--- src/rtl/key_pulse_pkg.sv ---
// Shared types and sizing helper for the key_pulse debouncer.
package key_pulse_pkg;

  typedef enum logic [1:0] {IDLE, PRESS_WAIT, HELD, RELEASE_WAIT} key_state_t;

  // Counter must hold the largest threshold it is ever compared against.
  function automatic int cnt_width(input int a, input int b, input int c);
    int m;
    m = a;
    if (b > m) m = b;
    if (c > m) m = c;
    return $clog2(m + 1);
  endfunction

endpackage

--- src/rtl/key_sync.sv ---
// Two-flop synchronizer; both flops reset to RESET_VAL.
module key_sync #(
  parameter bit RESET_VAL = 1'b1
) (
  input  logic clk_i,
  input  logic reset_i,
  input  logic d_i,
  output logic q_o
);

  logic sync1_q;
  logic sync2_q;

  always_ff @(posedge clk_i) begin
    if (reset_i) begin
      sync1_q <= RESET_VAL;
      sync2_q <= RESET_VAL;
    end else begin
      sync1_q <= d_i;
      sync2_q <= sync1_q;
    end
  end

  assign q_o = sync2_q;

endmodule

--- src/rtl/key_pulse.sv ---
// Push-button debouncer: one registered pulse per debounced press plus a held level.
// Auto-repeat while held is built only when KEY_PULSE_REPEAT_EN is defined.
//
// state        | meaning
// IDLE         | released, waiting for a press sample
// PRESS_WAIT   | counting consecutive press samples
// HELD         | debounced pressed (auto-repeat timing runs here if enabled)
// RELEASE_WAIT | counting consecutive release samples, still reported held
module key_pulse
  import key_pulse_pkg::*;
#(
  parameter int DEBOUNCE_CYCLES = 4,
  parameter bit ACTIVE_LOW      = 1'b1,
  parameter int REPEAT_DELAY    = 16,
  parameter int REPEAT_PERIOD   = 4
) (
  input  logic clk,
  input  logic reset,
  input  logic key_raw,
  output logic pulse,
  output logic held
);

  localparam int            CW      = cnt_width(DEBOUNCE_CYCLES, REPEAT_DELAY, REPEAT_PERIOD);
  localparam logic [CW-1:0] DB_TH   = CW'(DEBOUNCE_CYCLES);
  localparam logic [CW-1:0] CNT_ONE = CW'(1);
`ifdef KEY_PULSE_REPEAT_EN
  localparam logic [CW-1:0] DLY_TH  = CW'(REPEAT_DELAY - 1);
  localparam logic [CW-1:0] PER_TH  = CW'(REPEAT_PERIOD - 1);
`endif

  logic          key_s;
  logic          pressed;
  key_state_t    state_q;
  logic [CW-1:0] cnt_q;
  logic          pulse_q;
  logic          held_q;
`ifdef KEY_PULSE_REPEAT_EN
  logic          rep_phase_q;
`endif

  key_sync #(
    .RESET_VAL(ACTIVE_LOW)
  ) u_sync (
    .clk_i  (clk),
    .reset_i(reset),
    .d_i    (key_raw),
    .q_o    (key_s)
  );

  assign pressed = key_s ^ ACTIVE_LOW;

  always_ff @(posedge clk) begin
    if (reset) begin
      state_q     <= IDLE;
      cnt_q       <= '0;
      pulse_q     <= 1'b0;
      held_q      <= 1'b0;
`ifdef KEY_PULSE_REPEAT_EN
      rep_phase_q <= 1'b0;
`endif
    end else begin
      pulse_q <= 1'b0;
      case (state_q)
        IDLE: begin
          if (pressed) begin
            state_q <= PRESS_WAIT;
            cnt_q   <= CNT_ONE;
          end
        end
        PRESS_WAIT: begin
          if (!pressed) begin
            state_q <= IDLE;
          end else if (cnt_q == DB_TH) begin
            state_q <= HELD;
            pulse_q <= 1'b1;
            held_q  <= 1'b1;
            cnt_q   <= '0;
          end else begin
            cnt_q <= cnt_q + CNT_ONE;
          end
        end
        HELD: begin
          if (!pressed) begin
            state_q     <= RELEASE_WAIT;
            cnt_q       <= CNT_ONE;
`ifdef KEY_PULSE_REPEAT_EN
            rep_phase_q <= 1'b0;
          end else if (cnt_q == (rep_phase_q ? PER_TH : DLY_TH)) begin
            pulse_q     <= 1'b1;
            cnt_q       <= '0;
            rep_phase_q <= 1'b1;
          end else begin
            cnt_q <= cnt_q + CNT_ONE;
`endif
          end
        end
        RELEASE_WAIT: begin
          // A bounce back to pressed re-enters HELD silently; repeat timing restarts.
          if (pressed) begin
            state_q <= HELD;
            cnt_q   <= '0;
          end else if (cnt_q == DB_TH) begin
            state_q <= IDLE;
            held_q  <= 1'b0;
          end else begin
            cnt_q <= cnt_q + CNT_ONE;
          end
        end
        default: begin
          state_q <= IDLE;
          held_q  <= 1'b0;
        end
      endcase
    end
  end

  assign pulse = pulse_q;
  assign held  = held_q;

endmodule

--- config.mk ---
export PLATFORM = asap7
export DESIGN_NAME = key_pulse
export DESIGN_NICKNAME = d
export VERILOG_FILES = /design/src/rtl/key_pulse_pkg.sv /design/src/rtl/key_sync.sv /design/src/rtl/key_pulse.sv
export SDC_FILE = /design/constraint.sdc
export NUM_CORES = 1
export LEC_CHECK = 0
export BUFFER_PORTS_ARGS = -buffer_cell BUFx2_ASAP7_75t_R
export CAP_MARGIN = 25
export CORE_AREA = 1.5 1.5 5.6 5.8
export CORNER = TC
export DETAILED_ROUTE_END_ITERATION = 8
export DIE_AREA = 0 0 7.1 7.3
export HOLD_SLACK_MARGIN = 12.0
export PLACE_DENSITY = 0.71
export SETUP_SLACK_MARGIN = 10.0
export SKIP_LAST_GASP = 1
export SLEW_MARGIN = 10
export SYNTH_ARGS = -nofsm -noshare
export SYNTH_HDL_FRONTEND = slang
export SYNTH_SLANG_ARGS = --single-unit
--- constraint.sdc ---
# times in ps, capacitances in fF
create_clock -name clk -period 660 [get_ports clk]
set_input_delay 66 -clock clk [delete_from_list [all_inputs] [get_ports clk]]
set_output_delay 66 -clock clk [all_outputs]
set_load 5 [all_outputs]
==> results of run 1 <==
[logic make-up after synthesis]
group	after synthesis	share of synthesized area (%)
compound gates	17	21.2
xor+xnor	1	1.84
buf+inv	15	10.2
flops	11	36.7
simple gates	27	30.1
[cells in the mapped netlist]
cell	number	area (um2)
INVx1	12	0.525
DFFHQNx1	11	3.21
OA21x2	6	0.612
NAND2x1	5	0.437
AND3x1	4	0.350
NOR2x1	4	0.350
OA211x2	4	0.467
AND5x1	3	0.350
AO21x1	3	0.262
OR3x1	3	0.262
AND2x2	2	0.175
AND4x2	2	0.233
AOI21x1	2	0.233
BUFx6f	2	0.292
AND4x1	1	0.102
AO221x2	1	0.160
BUFx2	1	0.0729
NAND2x2	1	0.146
OAI21x1	1	0.117
OR2x2	1	0.0875
OR5x2	1	0.131
XOR2x2	1	0.160
[flip-flops by register name, indices dropped and copies added (netlist names)]
signal / count
u_sync.q_o: 1
u_sync.sync1_q: 1
state_q: 2
pulse: 1
cnt_q: 5
held: 1
[metrics by stage]
stage / instance area (um2) / std cells / hold slack (ps) / setup WS, ps / util, %
2_1_floorplan: 8.73 / 71 / 43.7 / 399 / -
3_3_place_gp: 9.54 / 102 / 44.2 / 398 / 58.1
3_5_place_dp: 9.54 / 102 / 44.8 / 396 / 58.1
4_1_cts: 9.83 / 106 / 44.8 / 394 / 59.9
5_1_grt: 9.83 / 106 / 44.1 / 387 / 59.9
6_report: 9.83 / 106 / 44.5 / 393 / 59.9
[power by group through the flow]
stage | registers [W] | logic [W] | clock network, W
after floorplan | 0.0000210 | 0.00000235 | 0
after global placement | 0.0000212 | 0.00000219 | 0
after detailed placement | 0.0000212 | 0.00000221 | 0
after CTS | 0.0000204 | 0.00000222 | 0.0000130
after global routing | 0.0000205 | 0.00000232 | 0.0000137
final | 0.0000204 | 0.00000221 | 0.0000128
[worst paths after layout]
path / from / to / slack, ps / depth (start not counted)
worst max-delay path: cnt_q[0] / cnt_q[3] / 393 / 5
worst min-delay path: u_sync.sync1_q / u_sync.q_o / 44 / 1
worst max register to register: cnt_q[0] / cnt_q[3] / 393 / 5
worst min register to register: u_sync.sync1_q / u_sync.q_o / 44 / 1
[metal layers]
| layer | GRT usage (%) | vias to the layer above |
|---|---|---|
| M7 | 0 | - |
| M6 | 0 | 0 |
| M5 | 2.12 | 0 |
| M4 | 1.46 | 8 |
| M3 | 6.75 | 30 |
| M2 | 7.82 | 310 |
| M1 | - | 255 |
[area by class of cell]
| class | instances | area, um2 |
|---|---|---|
| multi-input combinational | 45 | 4.64 |
| inverter | 12 | 0.525 |
| sequential | 11 | 3.21 |
| clock buffer | 4 | 0.292 |
| fill | 93 | 6.58 |
| tap | 30 | 0.875 |
| timing repair buffer | 4 | 0.292 |
==> flow_metrics.env, run 1 <==
export IMPL_ys_types=22
export IMPL_clock_skew_ps=2.60
export IMPL_syn_inst=71
export IMPL_gr_total_overflow=0
export IMPL_fmax_ghz=3.75
export IMPL_yosys_warnings=1
export IMPL_gp_congestion=0.471
export IMPL_ys_seq_elements=11
export IMPL_ant_nets=0
export IMPL_ctsRootBufferMaster="BUFx2"
export IMPL_min_period_ps=267
export IMPL_ys_seq_area_share_pct=36.7
export IMPL_rsz0062_at_grt="false"
export IMPL_hold_class="register to register"
export IMPL_nets=80
export IMPL_grt_first_pass_wirelength_um=234
export IMPL_cts_resized=0
export IMPL_clk_path_buf_depth=2
export IMPL_htreeDepth=1
export IMPL_slew_violations=0
export IMPL_cts_tree="built"
export IMPL_area_growth_synth_to_final_pct=12.5
export IMPL_cts_clk_slew_worst_paths_ps=22
export IMPL_route_m4_wl_um=13
export IMPL_track_usage_pct=3.70
export IMPL_setup_viol=0
export IMPL_worstPathMaxFanout=7
export IMPL_wl_m3_um=60
export IMPL_max_stage_delay_ps=81
export IMPL_maxSlewHeadroom_pct=73.7
export IMPL_grt_max_degree=11
export IMPL_vdd_ir_drop_max_v=0.00103
export IMPL_dieArea_um2=51.8
export IMPL_cts_sinks=11
export IMPL_worst_pin_slew_ps=84.0
export IMPL_pwr_share_seq_pct=57.7
export IMPL_grt_pass1_vias=561
export IMPL_worstPathCellList="NAND2x2 -> OR5x2 -> OA211x2 -> AND5x1 -> OA21x2"
export IMPL_postCtsSetupBuffers=0
export IMPL_cp_arrival_ps=306
export IMPL_core_area_um2=16.4
export IMPL_hpwl_um=103
export IMPL_hold_buffers=0
export IMPL_drtIter0Drc=27
export IMPL_crit_family="simple AND/OR/NAND/NOR gates"
export IMPL_path_class="register to register"
export IMPL_port_buffers=4
export IMPL_p_int_w=0.0000271
export IMPL_route_detailed_vias_per_inst=5.69
export IMPL_wl_um=136
export IMPL_cellLeakagePower_nw=8.78
export IMPL_drv_cap=0
export IMPL_mostFrequentLayoutCell="INVx1"
export IMPL_initial_core_util_pct=53.2
export IMPL_syn_area_um2=8.73
export IMPL_diodes=0
export IMPL_wl_per_cell_um=1.28
export IMPL_finalPower_w=0.0000355
export IMPL_vias=603
export IMPL_ios=5
export IMPL_top_layer="M5"
export IMPL_hold_viol=0
export IMPL_final_cell_mix="INVx1 (12), DFFHQNx1 (11), BUFx2 (8)"
export IMPL_comb_power_share_pct=6.2
export IMPL_die_w_um=7.10
export IMPL_drtPass1Iterations=3
export IMPL_swShare_pct=23.5
export IMPL_drc=0
export IMPL_start_kind="register"
export IMPL_p_clk_share_pct=36.1
export IMPL_required_ps=699
export IMPL_crit_path_top_delay_cell="DFFHQNx1"
export IMPL_power_density_nw_per_um2=3610
export IMPL_period_share_pct=40.4
export IMPL_numCtsBuffers=3
export IMPL_drive_above_1_share_pct=35.5
export IMPL_rows=15
export IMPL_crit_buf_inv=0
export IMPL_die_h_um=7.30
export IMPL_setup_tns_ps=0
export IMPL_syn_avg_cell_area_um2=0.123
export IMPL_syn_nets=74
export IMPL_outcome="completed"
export IMPL_switching_power_w=0.00000834
export IMPL_clk_latency_ps=40
export IMPL_end_kind="register"
export IMPL_wl_m2_um=56
Power figures use the tool's default switching activity.
==> run 2, diff against run 1 <==
ABC_AREA = 1   (was unset)
CORE_AREA = unset   (was 1.5 1.5 5.6 5.8)
CORE_MARGIN = 1.5   (was unset)
CORE_UTILIZATION = 52   (was unset)
DIE_AREA = unset   (was 0 0 7.1 7.3)
PLACE_DENSITY = 0.72   (was 0.71)
clock period = 230 ps   (was 660 ps; I/O delays follow)
==> run 2 against run 1 <==
Combinational power rose to 5.1 times the previous value. Global-route usage rose by 0.19 points. Sequential share of layout area shrank 5.0 points. Core utilization rose by 7.3 points. Cell count grew 15%. Area after synthesis up 9.4%. Critical path type unchanged. Maximum frequency is 21% higher. Via count up 3.8%. Clock skew fell by 0.31 ps. Die area is 2.4% higher. Clock power grew to 2.9 times the previous value. Largest power group unchanged. Power rose to 3.0 times the previous value. Highest routed layer unchanged.
==> flow_metrics.env, run 2 <==
export IMPL_outcome="completed"
export IMPL_synth_area_top_cells="DFFHQNx1 (34%), NAND2x1 (9.2%), AOI21x1 (7.3%), NOR2x1 (7.3%), OAI21x1 (6.1%)"
export IMPL_whs_ps=17.9
export IMPL_p_int_w=0.0000796
export IMPL_drtIter0Drc=15
export IMPL_drtPass1Iterations=2
export IMPL_route_detailed_vias_per_inst=5.13
export IMPL_fmax_ghz=4.54
export IMPL_min_to="held"
export IMPL_worstPathMaxFanout=6
export IMPL_ys_types=26
export IMPL_clk_latency_ps=40
export IMPL_ctsRootBufferMaster="BUFx2"
export IMPL_largest_register_ffs=5
export IMPL_setup_worst_path_start="cnt_q[0]"
export IMPL_end_kind="register"
export IMPL_rsz0062_at_grt="true"
export IMPL_mostFrequentLayoutCell="INVx1"
export IMPL_r2r_setup_slack_ps=10
export IMPL_syn_avg_cell_area_um2=0.124
export IMPL_htreeDepth=1
export IMPL_ys_seq_area_share_pct=33.6
export IMPL_grt_first_pass_wirelength_um=249
export IMPL_gr_total_overflow=0
export IMPL_synth_most_common_cell="INVx1"
export IMPL_vdd_ir_drop_max_v=0.00226
export IMPL_ys_dominant_reg_cell="DFFHQNx1"
export IMPL_cellLeakagePower_nw=10.3
export IMPL_holdPathStages=3
export IMPL_syn_nets=80
export IMPL_die_w_um=7.29
export IMPL_grt_pass1_vias=619
export IMPL_cts_tree="built"
export IMPL_synth_top_area_share_pct=33.6
export IMPL_grt_max_degree=8
export IMPL_power_density_nw_per_um2=9210
export IMPL_pwr_share_seq_pct=55.3
export IMPL_timing_rr_end="cnt_q[4]"
export IMPL_clock_skew_ps=2.30
export IMPL_ios=5
export IMPL_hold_class="input pin to register"
export IMPL_area_growth_synth_to_final_pct=21.5
export IMPL_layout_cells_non_filler=122
export IMPL_required_ps=258
export IMPL_ys_async_sr_fraction_pct=0
export IMPL_clk_path_buf_depth=2
export IMPL_slew_violations=0
export IMPL_start_kind="register"
export IMPL_period_share_pct=95.8
export IMPL_r2r_start="cnt_q[0]"
export IMPL_hpwl_um=111
export IMPL_cts_resized=0
export IMPL_rr_worst_depth=7
export IMPL_top_regs="cnt_q x5, state_q x2"
export IMPL_comb_power_share_pct=10.5
export IMPL_numCtsBuffers=3
export IMPL_dieArea_um2=53.1
export IMPL_top_register="cnt_q"
export IMPL_setup_slack_ps=9.63
export IMPL_nets=96
export IMPL_rows=15
export IMPL_p_clk_share_pct=34.2
export IMPL_path_class="register to register"
export IMPL_drive_above_1_share_pct=33.7
export IMPL_syn_area_um2=9.55
export IMPL_place_inst=114
export IMPL_yosysTopAreaCell="DFFHQNx1"
export IMPL_switching_power_w=0.0000273
export IMPL_cts_sinks=11
export IMPL_port_buffers=4
export IMPL_worst_pin_slew_ps=75.4
export IMPL_hold_viol=0
export IMPL_setup_viol=0
export IMPL_ys_seq_elements=11
export IMPL_track_usage_pct=3.89
export IMPL_synth_commonest_cells="INVx1 (12), DFFHQNx1 (11), NAND2x1 (10)"
export IMPL_pre_cts_slack_ps=4.32
export IMPL_maxSlewHeadroom_pct=76.4
export IMPL_wl_um=142
export IMPL_setup_tns_ps=0
export IMPL_min_delay_start="reset"
export IMPL_cp_arrival_ps=248
export IMPL_vias=626
export IMPL_initial_core_util_pct=55.3
export IMPL_die_h_um=7.29
export IMPL_swShare_pct=25.5
export IMPL_yosys_warnings=1
export IMPL_wl_per_cell_um=1.16
export IMPL_diodes=0
export IMPL_final_cell_mix="INVx1 (12), DFFHQNx1 (11), NAND2x1 (10), BUFx2 (10), NOR2x1 (8)"
export IMPL_drv_cap=0
export IMPL_syn_inst=77
export IMPL_gp_congestion=0.505
export IMPL_drc=0
export IMPL_cts_clk_slew_worst_paths_ps=21
export IMPL_ant_nets=0
export IMPL_core_area_um2=17.3
export IMPL_min_period_ps=220
-- run 2: cell count changes in the layout (fill, tap and decap cells not counted), moves of 4 or more --
cell	before	now
BUFx3	0	7
OA21x2	6	1
NOR2x1	4	8
OAI21x1	1	5
NAND2x1	5	10
AOI21x1	2	6
-- run 2: area by class of cell --
type / instances / area (um2)
fillers: 101 / 5.67
multi-input cells: 49 / 5.44
inverters: 15 / 0.744
flip-flops and latches: 11 / 3.21
repair buffers: 13 / 1.05
well taps: 30 / 0.875
clock buffers: 4 / 0.292
-- run 2: cells by family after synthesis --
family | Yosys count | synth area share, %
AOI/OAI and AO/OA | 16 | 19.4
xor gates and xnor gates | 2 | 3.51
buffers and inverters | 17 | 9.47
DFF | 11 | 33.6
and+or+nand+nor | 31 | 34.0
-- run 2: power by group through the flow --
stage | Combinational, W | Sequential (W) | Clock, W
floorplan | 0.00000895 | 0.0000611 | 0
global placement | 0.0000101 | 0.0000614 | 0
detailed placement | 0.0000101 | 0.0000615 | 0
CTS | 0.0000112 | 0.0000591 | 0.0000371
global route | 0.0000117 | 0.0000591 | 0.0000394
finish | 0.0000112 | 0.0000591 | 0.0000366
-- run 2: per-stage QoR --
step / util (%) / power, W / cell area [um2]
2_1_floorplan: - / 0.0000701 / 9.55
3_3_place_gp: 63.6 / 0.0000715 / 11.0
3_5_place_dp: 63.6 / 0.0000716 / 11.0
4_1_cts: 66.7 / 0.000107 / 11.5
5_1_grt: 67.2 / 0.000110 / 11.6
6_report: 67.2 / 0.000107 / 11.6
-- run 2: worst max-delay path by stage --
stage	end	slack, ps	depth (start not counted)
2_1_floorplan	cnt_q[0]	3	7
3_3_place_gp	cnt_q[0]	9	7
4_1_cts	cnt_q[4]	9	7
6_report	cnt_q[4]	10	7
3_5_place_dp	cnt_q[0]	4	7
5_1_grt	cnt_q[4]	2	7
-- run 2: routing by layer --
| metal | vias up | GRT usage [%] | wire length, um |
|---|---|---|---|
| M2 | 332 | 7.71 | 57 |
| M7 | - | 0 | 0 |
| M4 | 4 | 2.03 | 10 |
| M5 | 0 | 1.73 | 3 |
| M1 | 267 | - | - |
| M3 | 23 | 7.61 | 71 |
| M6 | 0 | 0 | 0 |
-- run 2: what timing repair did --
action,in CTS,in global routing
pin swaps,2,1
hold buffers,2,0
endpoints found under the hold margin,6,0
setup endpoints to repair,3,5
setup buffers,1,1
-- run 2: worst max-delay path: stages (launching register included) --
cell	delay (ps)
DFFHQNx1	69
NAND2x2	23
NOR2x2	19
NAND3x2	18
AOI21x1	31
INVx4	20
NAND2x1	13
AOI21x1	13
==> run 3, diff against run 2 <==
ABC_AREA = unset   (was 1)
CORE_AREA = 3 3 7.1 7.3   (was unset)
CORE_MARGIN = unset   (was 1.5)
CORE_UTILIZATION = unset   (was 52)
DIE_AREA = 0 0 10.1 10.3   (was unset)
PLACE_DENSITY = 0.71   (was 0.72)
clock period = 280 ps   (was 230 ps; I/O delays follow)
==> run 3 against run 2 <==
Core utilization shrank 4.2 points. Final area is 11% lower. Flip-flop and latch count is the same. Clock skew rose by 0.56 ps. Power decreased by 21%. Clock-buffer cell count unchanged. Register-to-register slack gained 24 ps. First-iteration DRC count is 27% lower. Global-route usage is 2.1 points lower. Die area grew 96%. Critical endpoint is now cnt_q[3]. Largest power group unchanged. Highest routed layer unchanged.
==> flow_metrics.env, run 3 (synthesis gave the netlist of run 1 again) <==
export IMPL_whs_ps=15.9
export IMPL_drc=0
export IMPL_largest_register_ffs=5
export IMPL_nets=86
export IMPL_drtIter0Drc=11
export IMPL_wl_um=140
export IMPL_cts_resized=0
export IMPL_drive_above_1_share_pct=40.2
export IMPL_cts_sinks=11
export IMPL_required_ps=320
export IMPL_die_h_um=10.3
export IMPL_vias=646
export IMPL_cts_tree="built"
export IMPL_clk_path_buf_depth=2
export IMPL_numCtsBuffers=3
export IMPL_drtPass1Iterations=4
export IMPL_drv_cap=0
export IMPL_clock_skew_ps=2.86
export IMPL_setup_viol=0
export IMPL_vdd_ir_drop_max_v=0.00264
export IMPL_cellLeakagePower_nw=9.76
export IMPL_ctsRootBufferMaster="BUFx2"
export IMPL_maxSlewHeadroom_pct=73.8
export IMPL_mostFrequentLayoutCell="INVx1"
export IMPL_rsz0062_at_grt="false"
export IMPL_r2r_setup_slack_ps=34
export IMPL_die_w_um=10.1
export IMPL_utilization_pct=63.0
export IMPL_slew_violations=0
export IMPL_route_detailed_vias_per_inst=5.77
export IMPL_hold_viol=0
export IMPL_clk_latency_ps=40
export IMPL_wl_m2_um=57
export IMPL_track_usage_pct=1.76
export IMPL_grt_pass1_vias=584
export IMPL_n_fill_cell=99
export IMPL_worst_pin_slew_ps=83.9
export IMPL_path_class="register to register"
export IMPL_end_kind="register"
export IMPL_grt_max_degree=11
export IMPL_ant_nets=0
export IMPL_core_area_um2=16.4
export IMPL_worstPathMaxFanout=6
export IMPL_cts_clk_slew_worst_paths_ps=21
export IMPL_gp_congestion=0.497
export IMPL_hpwl_um=113
export IMPL_setup_tns_ps=0
export IMPL_postCtsSetupBuffers=0
export IMPL_fmax_ghz=4.06
export IMPL_rows=15
export IMPL_grt_first_pass_wirelength_um=240
export IMPL_port_buffers=4
export IMPL_cp_arrival_ps=286
export IMPL_route_m4_wl_um=12
export IMPL_min_period_ps=246
export IMPL_wl_m3_um=66
export IMPL_top_register="cnt_q"
export IMPL_final_cell_mix="INVx1 (12), DFFHQNx1 (11), BUFx2 (9)"
export IMPL_gr_total_overflow=0
export IMPL_period_share_pct=87.9
export IMPL_area_growth_synth_to_final_pct=18.4
export IMPL_power_density_nw_per_um2=8130
export IMPL_outcome="completed"
export IMPL_start_kind="register"
export IMPL_ios=5
export IMPL_dieArea_um2=104
export IMPL_wl_per_cell_um=1.25
export IMPL_diodes=0
export IMPL_hold_class="input pin to register"
export IMPL_htreeDepth=1
export IMPL_hold_buffers=1
export IMPL_initial_core_util_pct=53.2
export IMPL_top_regs="cnt_q x5, state_q x2"
run 3: cell types whose count changed in the layout (fill, tap and decap cells not counted), sizes merged, moves of 3 or more:
| cell | delta |
|---|---|
| INV | -3 |
| AND4 | +3 |
| AOI21 | -4 |
| OA211 | +3 |
| OA21 | +5 |
| NOR2 | -7 |
| NAND2 | -5 |
| OAI21 | -4 |
| BUF | -3 |
run 3: worst max-delay path: stages (launching register included):
cell and delay, ps:
DFFHQNx1 66, INVx1 23, OR5x2 57, OA211x2 44, AND5x1 31, OA21x2 23
run 3: layout make-up:
type	count	area, um2	area share [%]
inverter	12	0.525	5.08
clock buffer	4	0.292	2.82
tap	30	0.875	8.46
sequential	11	3.21	31.0
timing repair buffer	10	0.802	7.76
multi-input combinational	45	4.64	44.9
run 3: per-layer routing:
metal  vias to the layer above  part of all wire (%)  track usage (%)
M3                          43                    47             3.12
M2                         328                    41             3.65
M4                           8                   8.6             1.06
M1                         267                     -                -
M7                           -                     0                0
M5                           0                   2.1            0.798
M6                           0                     0                0
run 3: through the flow:
step,setup slack (ps),power (W),std cells,instance area [um2]
global placement,36.9,0.0000559,107,9.97
floorplan,19.3,0.0000550,71,8.73
detailed placement,38.5,0.0000559,107,9.97
finish,33.8,0.0000841,112,10.3
CTS,35.5,0.0000844,112,10.3
global route,30.8,0.0000865,112,10.3
run 3: power breakdown:
group           total (W)  switching [W]  internal (W)  leakage (nW)
Sequential      0.0000476    0.000000577     0.0000470          2.42
Clock           0.0000297      0.0000153     0.0000145         0.273
Combinational  0.00000675     0.00000355    0.00000319          7.07
Total           0.0000841      0.0000194     0.0000647          9.76
run 3: path summary, 6_finish.rpt:
path | startpoint | endpoint | depth (start not counted)
max | cnt_q[3] | cnt_q[3] | 5
min | reset | u_sync.sync1_q | 2
max reg2reg | cnt_q[3] | cnt_q[3] | 5
min reg2reg | u_sync.sync1_q | u_sync.q_o | 1
